`src/rtl/image_bank_ctrl_pkg.sv`:
```
// Shared definitions for the image bank scheduler: bank-state encoding and
// the config-bus register addresses of the image block.
package image_bank_ctrl_pkg;

  typedef enum logic [1:0] {
    BANK_EMPTY   = 2'd0,
    BANK_FILLING = 2'd1,
    BANK_FULL    = 2'd2,
    BANK_READING = 2'd3
  } bank_state_e;

  // Must track the addresses defined in cfg_parameters.vh.
  localparam int CFG_IMG_WR = 6;
  localparam int CFG_IMG_RD = 7;

endpackage

```
`src/rtl/image_bank_state.sv`:
```
// Per-bank ownership tracker: EMPTY -> FILLING -> FULL <-> READING -> EMPTY.
// The full flag covers FULL and READING (image present, not yet released).
module image_bank_state
  import image_bank_ctrl_pkg::*;
(
  input  logic        clk,
  input  logic        rst,
  input  logic        i_fill_start,
  input  logic        i_fill_done,
  input  logic        i_read_start,
  input  logic        i_read_done,
  input  logic        i_release,
  output bank_state_e o_state,
  output logic        o_full
);

  bank_state_e r_state;
  bank_state_e w_next;

  always_ff @(posedge clk or posedge rst) begin
    if (rst) r_state <= BANK_EMPTY;
    else     r_state <= w_next;
  end

  always_comb begin
    w_next = r_state;
    case (r_state)
      BANK_EMPTY:   if (i_fill_start) w_next = BANK_FILLING;
      BANK_FILLING: if (i_fill_done)  w_next = BANK_FULL;
      BANK_FULL:    if (i_read_start) w_next = BANK_READING;
      BANK_READING: if (i_read_done)  w_next = i_release ? BANK_EMPTY : BANK_FULL;
      default:      w_next = BANK_EMPTY;
    endcase
  end

  assign o_state = r_state;
  assign o_full  = (r_state == BANK_FULL) || (r_state == BANK_READING);

endmodule

```
`src/rtl/image_bank_ctrl.sv`:
```
// Ping-pong bank scheduler: grants banks to loader and reader in load order
// and writes the selected bank to the image block over the config bus.
module image_bank_ctrl
  import image_bank_ctrl_pkg::*;
#(
  parameter int CFG_DWIDTH   = 32,
  parameter int CFG_AWIDTH   = 5,
  parameter int REPEAT_WIDTH = 8
) (
  input  logic                    clk,
  input  logic                    rst,
  input  logic                    wr_start_val,
  output logic                    wr_start_rdy,
  input  logic                    wr_done,
  input  logic                    rd_start_val,
  output logic                    rd_start_rdy,
  input  logic                    rd_done,
  input  logic [REPEAT_WIDTH-1:0] repeat_nb,
  output logic [CFG_DWIDTH-1:0]   cfg_data,
  output logic [CFG_AWIDTH-1:0]   cfg_addr,
  output logic                    cfg_valid,
  output logic                    wr_bank,
  output logic                    rd_bank,
  output logic [1:0]              bank_full,
  output logic                    err
);

  logic                    r_wr_ptr;
  logic                    r_rd_ptr;
  logic                    r_fill_act;
  logic                    r_read_act;
  logic [REPEAT_WIDTH-1:0] r_remain;

  bank_state_e w_state [2];
  logic        w_wr_grant;
  logic        w_rd_grant;
  logic        w_fill_fin;
  logic        w_read_fin;
  logic        w_last_pass;

  assign wr_start_rdy = !r_fill_act && (w_state[r_wr_ptr] == BANK_EMPTY);
  assign w_wr_grant   = wr_start_val && wr_start_rdy;
  // Write grant wins: the config bus carries only one write per cycle.
  assign rd_start_rdy = !r_read_act && (w_state[r_rd_ptr] == BANK_FULL) && !w_wr_grant;
  assign w_rd_grant   = rd_start_val && rd_start_rdy;

  assign w_fill_fin  = wr_done && r_fill_act;
  assign w_read_fin  = rd_done && r_read_act;
  assign w_last_pass = (r_remain <= REPEAT_WIDTH'(1));

  for (genvar g = 0; g < 2; g++) begin : g_bank
    image_bank_state u_bank (
      .clk          (clk),
      .rst          (rst),
      .i_fill_start (w_wr_grant && (r_wr_ptr == 1'(g))),
      .i_fill_done  (w_fill_fin && (r_wr_ptr == 1'(g))),
      .i_read_start (w_rd_grant && (r_rd_ptr == 1'(g))),
      .i_read_done  (w_read_fin && (r_rd_ptr == 1'(g))),
      .i_release    (w_last_pass),
      .o_state      (w_state[g]),
      .o_full       (bank_full[g])
    );
  end

  always_ff @(posedge clk or posedge rst) begin
    if (rst) begin
      r_wr_ptr   <= 1'b0;
      r_rd_ptr   <= 1'b0;
      r_fill_act <= 1'b0;
      r_read_act <= 1'b0;
      r_remain   <= '0;
      wr_bank    <= 1'b0;
      rd_bank    <= 1'b0;
      err        <= 1'b0;
    end else begin
      if (w_wr_grant) begin
        r_fill_act <= 1'b1;
        wr_bank    <= r_wr_ptr;
      end else if (w_fill_fin) begin
        r_fill_act <= 1'b0;
        r_wr_ptr   <= !r_wr_ptr;
      end
      if (w_rd_grant) begin
        r_read_act <= 1'b1;
        rd_bank    <= r_rd_ptr;
        // Pass count is loaded only on the first grant of a freshly loaded image.
        if (r_remain == '0)
          r_remain <= (repeat_nb == '0) ? REPEAT_WIDTH'(1) : repeat_nb;
      end else if (w_read_fin) begin
        r_read_act <= 1'b0;
        r_remain   <= r_remain - REPEAT_WIDTH'(1);
        if (w_last_pass) r_rd_ptr <= !r_rd_ptr;
      end
      if ((wr_done && !r_fill_act) || (rd_done && !r_read_act))
        err <= 1'b1;
    end
  end

  always_ff @(posedge clk or posedge rst) begin
    if (rst) begin
      cfg_valid <= 1'b0;
      cfg_addr  <= '0;
      cfg_data  <= '0;
    end else begin
      cfg_valid <= w_wr_grant || w_rd_grant;
      if (w_wr_grant) begin
        cfg_addr <= CFG_AWIDTH'(CFG_IMG_WR);
        cfg_data <= CFG_DWIDTH'(r_wr_ptr);
      end else if (w_rd_grant) begin
        cfg_addr <= CFG_AWIDTH'(CFG_IMG_RD);
        cfg_data <= CFG_DWIDTH'(r_rd_ptr);
      end
    end
  end

endmodule

```
`config.mk`:
```
export PLATFORM = asap7
export DESIGN_NAME = image_bank_ctrl
export DESIGN_NICKNAME = d
export VERILOG_FILES = /design/src/rtl/image_bank_ctrl_pkg.sv /design/src/rtl/image_bank_state.sv /design/src/rtl/image_bank_ctrl.sv
export SDC_FILE = /design/constraint.sdc
export NUM_CORES = 1
export LEC_CHECK = 0
export BUFFER_PORTS_ARGS = -buffer_cell BUFx2_ASAP7_75t_R
export CAP_MARGIN = 20
export CORE_MARGIN = 1.5
export CORE_UTILIZATION = 25
export CORNER = BC
export CTS_CLUSTER_DIAMETER = 8
export DETAILED_ROUTE_END_ITERATION = 10
export PLACE_DENSITY_LB_ADDON = 0.08
export SKIP_LAST_GASP = 1
export SLEW_MARGIN = 20
export SYNTH_ARGS = -nofsm -noshare
export SYNTH_HDL_FRONTEND = slang
export SYNTH_SLANG_ARGS = --single-unit
```
`constraint.sdc`:
```
# times in ps, capacitances in fF
create_clock -name clk -period 270 [get_ports clk]
set_clock_uncertainty 20 [all_clocks]
set_input_delay 0 -clock clk [delete_from_list [all_inputs] [get_ports clk]]
set_output_delay 0 -clock clk [all_outputs]
set_load 2 [all_outputs]
```
==> summary.txt, run 1 <==
Synthesis
  – Post-Syn Instances: 191
  – Post-synth ARST share: 100%
  – Area contributors post-synth: DFFASRHQNx1 (38%), BUFx2 (12%), AO21x1 (7.9%)
  – Count leader, synth: BUFx2
  – Largest area contributor in the netlist: DFFASRHQNx1
  – Yosys cell types: 30
  – Sequential fraction of the synthesis area: 37.6%
  – Seq cells post-synth: 23
  – Post-Syn Area per Cell: 0.121 sq um
  – Mapped Area: 23.2 sq um
  – YS warnings: 1
  – Synth cell count leaders: BUFx2 (38), INVx1 (26), DFFASRHQNx1 (23), AO21x1 (21)
  – Top_reg_cell synth: DFFASRHQNx1
  – Post-synth top area share: 37.6%

Timing
  – Fin crit share: 92.9%
  – Setup TNS: 0 ps
  – Max Slew Vio Count: 0
  – Worst hold slack: -1.09 ps
  – RSZ-0062 raised after global routing: false
  – Crit path time final: 251 ps
  – Fmax: 3990 MHz
  – Slew @ Worst Pin: 149 ps
  – Final Hold Viols: 4
  – Rel. slew slack: 53.5%
  – Endpoints failing setup: 0

Die
  – Chip width: 12.6 um
  – Core box area: 90.8 sq um
  – Row count: 35
  – Die ar.: 160 sq um
  – Starting Density: 25.5%
  – DIE HEIGHT: 12.6 um
  – I/O pin count: 59

Final layout
  – Finished Layout Cells: 344
  – Register Area: 8.72 sq um
  – Area of the multi-input gates: 9.56 sq um
  – Synthesis-to-layout area growth: 27.3%
  – Diode count: 0
  – Final nets: 289
  – Fill count: 522
  – Share of cells above drive strength 1: 35.0%

Critical path
  – CP arrival: 256 ps
  – WP data required: 275 ps
  – CP Capture Type: register
  – Crit path launch: g_bank[0].u_bank.o_state[1]
  – Crit-path max FO: 16
  – Flop2flop setup slack: 19 ps
  – Reg-to-reg startpoint: g_bank[0].u_bank.o_state[1]
  – Critical path startpoint category: register
  – Kind of critical path: reg -> reg

Placement
  – Routability cong.: 0.498
  – Port bufs: 25
  – Cell count after placement: 300
  – Dpl hpwl: 416 um

Drt
  – Routed wl M3: 246 um
  – Routed M2 length: 228 um
  – Vias: 1780
  – Routed WL per cell: 1.56 um
  – Post-route ant nets: 0
  – Total Wirelength: 537 um
  – DR top layer: M5
  – # DRC: 0
  – DRT iter0 DRCs: 37
  – First-pass DRT Iterations: 3
  – M4 Wirelength: 28 um
  – Vias per cell: 5.17

GRT
  – First-pass GRT wire length: 865 um
  – GR Util All Layers: 4.10%
  – Overflow after GRT: 0
  – Pin count of the biggest net entering global routing: 24
  – Vias in the first global route: 1785

Status
  – Failing checks: hold timing
  – Outcome: finished with violations

Clock network
  – TritonCTS sink count: 23
  – Clock Tree Root: BUFx2
  – TritonCTS clock tree: built
  – Worst-Skew Late Latency: 37 ps
  – Post-CTS Setup Bufs: 0
  – CTS Buf Count: 3
  – Clock transition at the registers of the reported paths: 32 ps
  – Max Buffers Root-to-Sink: 2
  – H-tree depth: 1

Run
  – Max-cap check violation count: 0

Power
  – Pwr Density: 6700 nW/um^2
  – VDD IR max: 2.25 mV
  – Overall Power: 0.000198 W
  – Leakage power: 16.6 nW

Hold path
  – Hold Path Class: in -> async
state kept, by name, indices dropped and copies added (netlist names):
name,cells
cfg_addr,2
cfg_data,1
cfg_valid,1
err,1
g_bank.u_bank.o_state,4
r_fill_act,1
r_rd_ptr,1
r_read_act,1
r_remain,8
r_wr_ptr,1
rd_bank,1
wr_bank,1
cells in the final DEF (no fill, tap or decap):
cell / netlist / routed
NAND2x1: 11 / 11
AOI21x1: 5 / 5
OA211x2: 2 / 2
INVx5: 1 / 1
INVx1: 26 / 26
BUFx3: 1 / 2
DFFASRHQNx1: 23 / 23
AOI22x1: 1 / 1
AO21x2: 1 / 1
OAI22x1: 2 / 2
XNOR2x2: 2 / 2
AND4x1: 4 / 4
OR2x2: 1 / 1
OR4x1: 4 / 4
BUFx6f: 2 / 1
AO21x1: 21 / 21
TIEHIx1: 1 / 23
NOR2x1: 4 / 4
OA21x2: 11 / 11
AO32x1: 4 / 4
TIELOx1: 1 / 33
AO221x1: 1 / 1
OAI21x1: 3 / 3
BUFx2: 38 / 68
AND3x1: 7 / 7
AOI211x1: 1 / 1
BUFx12: 0 / 1
OR3x1: 5 / 5
AND2x2: 6 / 6
repair_timing:
| action | in CTS | in global routing |
|---|---|---|
| gates resized for setup | 0 | 0 |
| hold buffers | 40 | 0 |
| endpoints found under the hold margin | 45 | 0 |
| endpoints found under the setup margin | 0 | 0 |
power by group:
group | internal, W | switching [W] | total (W) | leakage [nW]
clock | 0.0000404 | 0.0000430 | 0.0000835 | 0.359
sequential | 0.0000843 | 0 | 0.0000843 | 2.56
combinational | 0.0000108 | 0.0000191 | 0.0000299 | 13.7
total | 0.000136 | 0.0000621 | 0.000198 | 16.6
final timing paths:
path | depth (start not counted) | endpoint
worst max register to register | 8 | r_remain[2]
worst max-delay path | 8 | r_remain[2]
worst min-delay path | 4 | cfg_addr[1]
min in group clk | 7 | r_remain[3]
max in group asynchronous | 4 | r_remain[7]
worst min register to register | 1 | cfg_data[0]
kinds of logic (layout without fill, tap and decap cells):
family / after synthesis / after routing / share of synthesized area [%]
AOI/OAI and AO/OA: 52 / 52 / 23.5
xor gates and xnor gates: 2 / 2 / 1.38
buffers and inverters: 70 / 99 / 20.8
DFF: 23 / 23 / 37.6
other: 2 / 56 / 0.377
and+or+nand+nor: 42 / 42 / 16.3
area by class of cell:
cell class / instances / share of cell area, %
tie cells: 56 / 8.30
repair buffers: 68 / 17.1
flip-flops and latches: 23 / 29.5
multi-input cells: 96 / 32.4
inverters: 27 / 4.20
well taps: 70 / 6.91
clock buffers: 4 / 1.53
per-stage QoR:
step	hold WS, ps	setup WS, ps	utilization [%]	instance area [sq um]
4_1_cts	0.717	19.2	32.5	29.5
3_5_place_dp	3.83	26.4	28.8	26.2
3_3_place_gp	4.39	28.4	28.8	26.2
6_report	-1.09	19.2	32.5	29.5
5_1_grt	1.77	11.7	32.5	29.5
2_1_floorplan	-15.3	44.5	-	25.6
worst max-delay path, stage by stage, from the launching register on:
cell	delay, ps
DFFASRHQNx1	66
INVx5	10
AO32x1	23
OA211x2	44
BUFx6f	25
NOR2x1	9
AO21x1	12
BUFx2	13
AO21x1	13
metal layers:
layer,vias up,global-route usage [%]
M1,706,-
M2,958,9.01
M3,80,7.88
M4,36,1.13
M5,0,2.07
M6,0,0
M7,-,0
Note: power is estimated with default switching activity, not from simulation.
==> run 2: changes to the inputs <==
--- a/config.mk
+++ b/config.mk
@@ -7,7 +7,7 @@
 export LEC_CHECK = 0
 export BUFFER_PORTS_ARGS = -buffer_cell BUFx2_ASAP7_75t_R
 export CAP_MARGIN = 20
-export CORE_MARGIN = 1.5
+export CORE_MARGIN = 1.2
 export CORE_UTILIZATION = 25
 export CORNER = BC
 export CTS_CLUSTER_DIAMETER = 8
==> constraint.sdc (replaced) <==
# times in ps, capacitances in fF
create_clock -name clk -period 250 [get_ports clk]
set_clock_uncertainty 20 [all_clocks]
set_input_delay 0 -clock clk [delete_from_list [all_inputs] [get_ports clk]]
set_output_delay 0 -clock clk [all_outputs]
set_load 2 [all_outputs]
==> summary.txt, run 2 (synthesis gave the netlist of run 1 again) <==
Clock network
  – Worst-Skew Late Latency: 37 ps
  – CTS Buf Count: 3
  – TritonCTS clock tree: built
  – Post_cts resized: 0
  – Clock Tree Root: BUFx2
  – H-tree depth: 1
  – Clock transition at the registers of the reported paths: 28 ps
  – Max Buffers Root-to-Sink: 2
  – TritonCTS sink count: 23

Final layout
  – Most frequent cells in the layout: BUFx2 (69), TIELOx1 (33), INVx1 (26)
  – Finished Layout Cells: 351
  – Diode count: 0
  – Share of cells above drive strength 1: 36.7%
  – Max reg flops: 8
  – Design Area, Final: 30.0 sq um
  – Most common cell after layout, fill and taps aside: BUFx2
  – Final nets: 296
  – Synthesis-to-layout area growth: 29.2%
  – Layout Utilization: 33.2%
  – Top reg by flops: r_remain

Drt
  – # DRC: 0
  – Routed WL per cell: 1.56 um
  – First-pass DRT Iterations: 3
  – Post-route ant nets: 0
  – Vias per cell: 5.24
  – Vias: 1838
  – DRT iter0 DRCs: 43
  – Total Wirelength: 548 um

Timing
  – Rel. slew slack: 53.3%
  – Endpoints failing setup: 0
  – Max Slew Vio Count: 0
  – RSZ-0062 raised after global routing: false
  – Setup TNS: 0 ps
  – Fin crit share: 97.0%
  – Crit path time final: 242 ps
  – Slew @ Worst Pin: 149 ps
  – Fmax: 4120 MHz
  – Worst hold slack: -1.27 ps
  – Final Hold Viols: 3

Power
  – Leakage power: 17.3 nW
  – Overall Power: 0.000189 W
  – VDD IR max: 1.65 mV
  – Pwr Density: 6300 nW/um^2

Status
  – Outcome: finished with violations
  – Failing checks: hold timing

Die
  – Die ar.: 145 sq um
  – Starting Density: 25.7%
  – Row count: 35
  – DIE HEIGHT: 12.0 um
  – Core box area: 90.3 sq um
  – I/O pin count: 59
  – Chip width: 12.0 um

Critical path
  – Crit-path max FO: 19
  – CP arrival: 248 ps
  – Critical path startpoint category: register
  – WP data required: 256 ps
  – CP Capture Type: register
  – Kind of critical path: reg -> reg
  – Flop2flop setup slack: 8 ps

Placement
  – Post-DP Area: 26.7 sq um
  – Routability cong.: 0.544
  – Port bufs: 25
  – Dpl hpwl: 417 um
  – Cell count after placement: 306

Hold path
  – Hold Path Class: in -> async

GRT
  – GR Util All Layers: 4.53%
  – Vias in the first global route: 1820
  – Overflow after GRT: 0
  – Pin count of the biggest net entering global routing: 24
  – First-pass GRT wire length: 855 um

Run
  – Max-cap check violation count: 0
==> run 2: layout make-up <==
cell class	count	area [sq um]
Timing Repair Buffer	75	5.67
Sequential cell	23	8.72
Fill cell	490	60.3
Multi-Input combinational cell	96	9.56
Clock buffer	4	0.292
Tap cell	70	2.04
Tie cell	56	2.45
Inverter	27	1.24
==> run 2: repair_timing <==
item | 4_1_cts | 5_1_grt
setup buffers | 0 | 1
hold buffers | 40 | 0
endpoints found under the hold margin | 45 | 0
setup endpoints to repair | 0 | 1
==> run 2: metrics by stage <==
stage / worst slack (ps) / hold WS [ps]
final: 7.54 / -1.27
after detailed placement: 22.8 / 4.28
after global placement: 23.5 / 3.98
after floorplan: 24.5 / -15.3
after global routing: 0.897 / 0.619
after CTS: 7.26 / 0.969
==> run 2: worst paths after layout <==
path / start / to / cells past startpoint
max in group asynchronous: rst / g_bank[0].u_bank.o_state[1] / 4
hold / removal: rst / cfg_addr[1] / 4
hold reg to reg: cfg_data[0] / cfg_data[0] / 1
setup reg to reg: g_bank[0].u_bank.o_state[1] / r_remain[0] / 8
setup / recovery: g_bank[0].u_bank.o_state[1] / r_remain[0] / 8
min in group clk: repeat_nb[4] / r_remain[4] / 6
==> run 2: power by group <==
group	internal [W]	total (W)	switching (W)
sequential	0.0000910	0.0000910	0
combinational	0.0000117	0.0000324	0.0000207
clock	0.0000215	0.0000653	0.0000437
total	0.000124	0.000189	0.0000645
==> run 2: worst max-delay path, cell delays in order (launching register included) <==
cell,delay (ps)
DFFASRHQNx1,64
INVx5,10
AO32x1,23
OA211x2,32
BUFx6f,20
AOI21x1,20
AO21x1,18
AO21x1,11
BUFx2,12
==> run 2: routing by layer <==
layer	vias up	share of wire [%]	routed length [um]	track usage, %
M2	990	40	219	9.70
M3	92	46	250	8.76
M1	720	-	-	-
M5	0	6.6	36	2.29
M6	0	0	0	0
M4	36	7.5	41	1.46
M7	-	0	0	0
==> run 3: changes to the inputs <==
--- a/config.mk
+++ b/config.mk
@@ -10,6 +10,7 @@
 export CORE_MARGIN = 1.2
 export CORE_UTILIZATION = 25
 export CORNER = BC
+export CTS_BUF_LIST = BUFx16f_ASAP7_75t_R
 export CTS_CLUSTER_DIAMETER = 8
 export DETAILED_ROUTE_END_ITERATION = 10
 export PLACE_DENSITY_LB_ADDON = 0.08
==> constraint.sdc (replaced) <==
# times in ps, capacitances in fF
create_clock -name clk -period 250 [get_ports clk]
set_clock_uncertainty 20 [all_clocks]
set_input_delay 0 -clock clk [delete_from_list [all_inputs] [get_ports clk]]
set_output_delay 0 -clock clk [all_outputs]
set_load 5 [all_outputs]
==> summary.txt, run 3 (synthesis gave the netlist of run 1 again) <==
Final layout
  – Most frequent cells in the layout: BUFx2 (51), TIELOx1 (33), INVx1 (27)
  – Top reg by flops: r_remain
  – Share of cells above drive strength 1: 32.7%
  – Fill count: 491
  – Max reg flops: 8
  – Diode count: 0
  – Most common cell after layout, fill and taps aside: BUFx2
  – Design Area, Final: 29.6 sq um
  – Synthesis-to-layout area growth: 27.5%
  – Final nets: 281

Timing
  – Fin crit share: 92.9%
  – Final Hold Viols: 2
  – Endpoints failing setup: 0
  – Max Slew Vio Count: 0
  – RSZ-0062 raised after global routing: false
  – Setup TNS: 0 ps
  – Rel. slew slack: 53.1%
  – Slew @ Worst Pin: 150 ps
  – Fmax: 4300 MHz
  – Worst hold slack: -1.90 ps
  – Crit path time final: 232 ps

Critical path
  – Slowest stage cell, crit path: DFFASRHQNx1
  – Worst path cell trace: INVx1 > BUFx3 > AO32x1 > NAND2x1 > AND3x1 > BUFx2
  – Critical path startpoint category: register
  – CP Capture Type: output pin
  – WP data required: 230 ps
  – Flop2flop setup slack: 20 ps
  – R2r endpoint: r_remain[0]
  – Critical path's top delay family: buffers and inverters
  – Reg-to-reg startpoint: g_bank[0].u_bank.o_state[1]
  – Reg2Reg Depth: 7
  – Critical path's largest stage delay: 51 ps
  – Crit path buf inv count: 3
  – CP arrival: 212 ps
  – Crit-path max FO: 6
  – Kind of critical path: reg -> out

Clock network
  – TritonCTS clock tree: built
  – H-tree depth: 1
  – Max Buffers Root-to-Sink: 2
  – Post-CTS Setup Bufs: 0
  – Worst-Skew Late Latency: 30 ps
  – Clock transition at the registers of the reported paths: 9 ps
  – Clock Tree Root: BUFx16f
  – CTS Buf Count: 3
  – TritonCTS sink count: 23

Placement
  – Routability cong.: 0.544
  – Dpl hpwl: 417 um
  – Post-DP Area: 26.7 sq um
  – Port bufs: 25

Drt
  – Post-route ant nets: 0
  – DRT iter0 DRCs: 38
  – # DRC: 0
  – Routed WL per cell: 1.62 um
  – Total Wirelength: 545 um
  – Vias per cell: 5.33
  – First-pass DRT Iterations: 3
  – Vias: 1791

GRT
  – Overflow after GRT: 0
  – Pin count of the biggest net entering global routing: 24
  – Vias in the first global route: 1758
  – GR Util All Layers: 4.52%
  – First-pass GRT wire length: 847 um

Power
  – Pwr Density: 10100 nW/um^2
  – Leakage power: 17.0 nW
  – VDD IR max: 3.00 mV

Status
  – Failing checks: hold timing
  – Outcome: finished with violations

Die
  – Row count: 35
  – I/O pin count: 59
  – Chip width: 12.0 um
  – Core box area: 90.3 sq um
  – Starting Density: 25.7%
  – DIE HEIGHT: 12.0 um
  – Die ar.: 145 sq um

Run
  – Max-cap check violation count: 0

Hold path
  – Hold Path Class: in -> async
run 3: changes by cell type in the layout (fill, tap and decap cells not counted):
cell and delta:
INVx1 +1, BUFx3 -1, BUFx16f +3, BUFx2 -18
run 3: area by class of cell:
class / count / area [sq um] / area share (%)
clock inverters: 1 / 0.0437 / 0.148
repair buffers: 60 / 4.56 / 15.4
multi-input cells: 96 / 9.56 / 32.3
tie cells: 56 / 2.45 / 8.28
flip-flops and latches: 23 / 8.72 / 29.5
inverters: 27 / 1.24 / 4.19
clock buffers: 3 / 0.962 / 3.25
well taps: 70 / 2.04 / 6.90
run 3: worst max path at each step:
stage | startpoint | end | slack [ps] | depth (start not counted)
6_report | r_wr_ptr | rd_start_rdy | 18 | 6
5_1_grt | r_wr_ptr | rd_start_rdy | 8 | 6
4_1_cts | r_wr_ptr | rd_start_rdy | 16 | 6
3_5_place_dp | g_bank[0].u_bank.o_state[1] | r_remain[0] | 23 | 7
3_3_place_gp | r_remain[2] | r_remain[5] | 23 | 6
2_1_floorplan | r_rd_ptr | r_remain[5] | 25 | 8
run 3: per-stage QoR:
stage	total power, W	setup slack (ps)	hold WS [ps]	utilization (%)	std cells
after floorplan	0.000132	24.5	-15.3	-	245
after global placement	0.000128	23.5	3.98	29.5	306
after detailed placement	0.000128	22.8	4.28	29.5	306
after CTS	0.000301	15.5	0.169	32.8	336
after global routing	0.000308	7.82	2.04	32.8	336
final	0.000300	17.7	-1.90	32.8	336
run 3: worst register-to-register path: cells and delay by family (launching register included):
kind / cells / stage delay [ps]
flip-flops: 1 / 60
buffers and inverters: 2 / 30
AO/OA/AOI/OAI: 5 / 105
run 3: metal layers:
metal / vias to the layer above / routed length, um / GRT usage [%]
M7: - / 0 / 0
M6: 0 / 0 / 0
M5: 0 / 36 / 2.37
M4: 36 / 39 / 1.49
M3: 88 / 248 / 8.58
M2: 977 / 220 / 9.72
M1: 690 / - / -
run 3: timing repair:
action	4_1_cts	5_1_grt
hold buffers	26	0
endpoints found under the hold margin	44	0
resized for setup	0	0
run 3: power by group:
group / leakage (nW) / switching, W / internal (W) / total [W]
Clock: 0.995 / 0.0000546 / 0.000111 / 0.000165
Combinational: 13.5 / 0.0000321 / 0.0000101 / 0.0000422
Sequential: 2.56 / 0 / 0.0000924 / 0.0000924
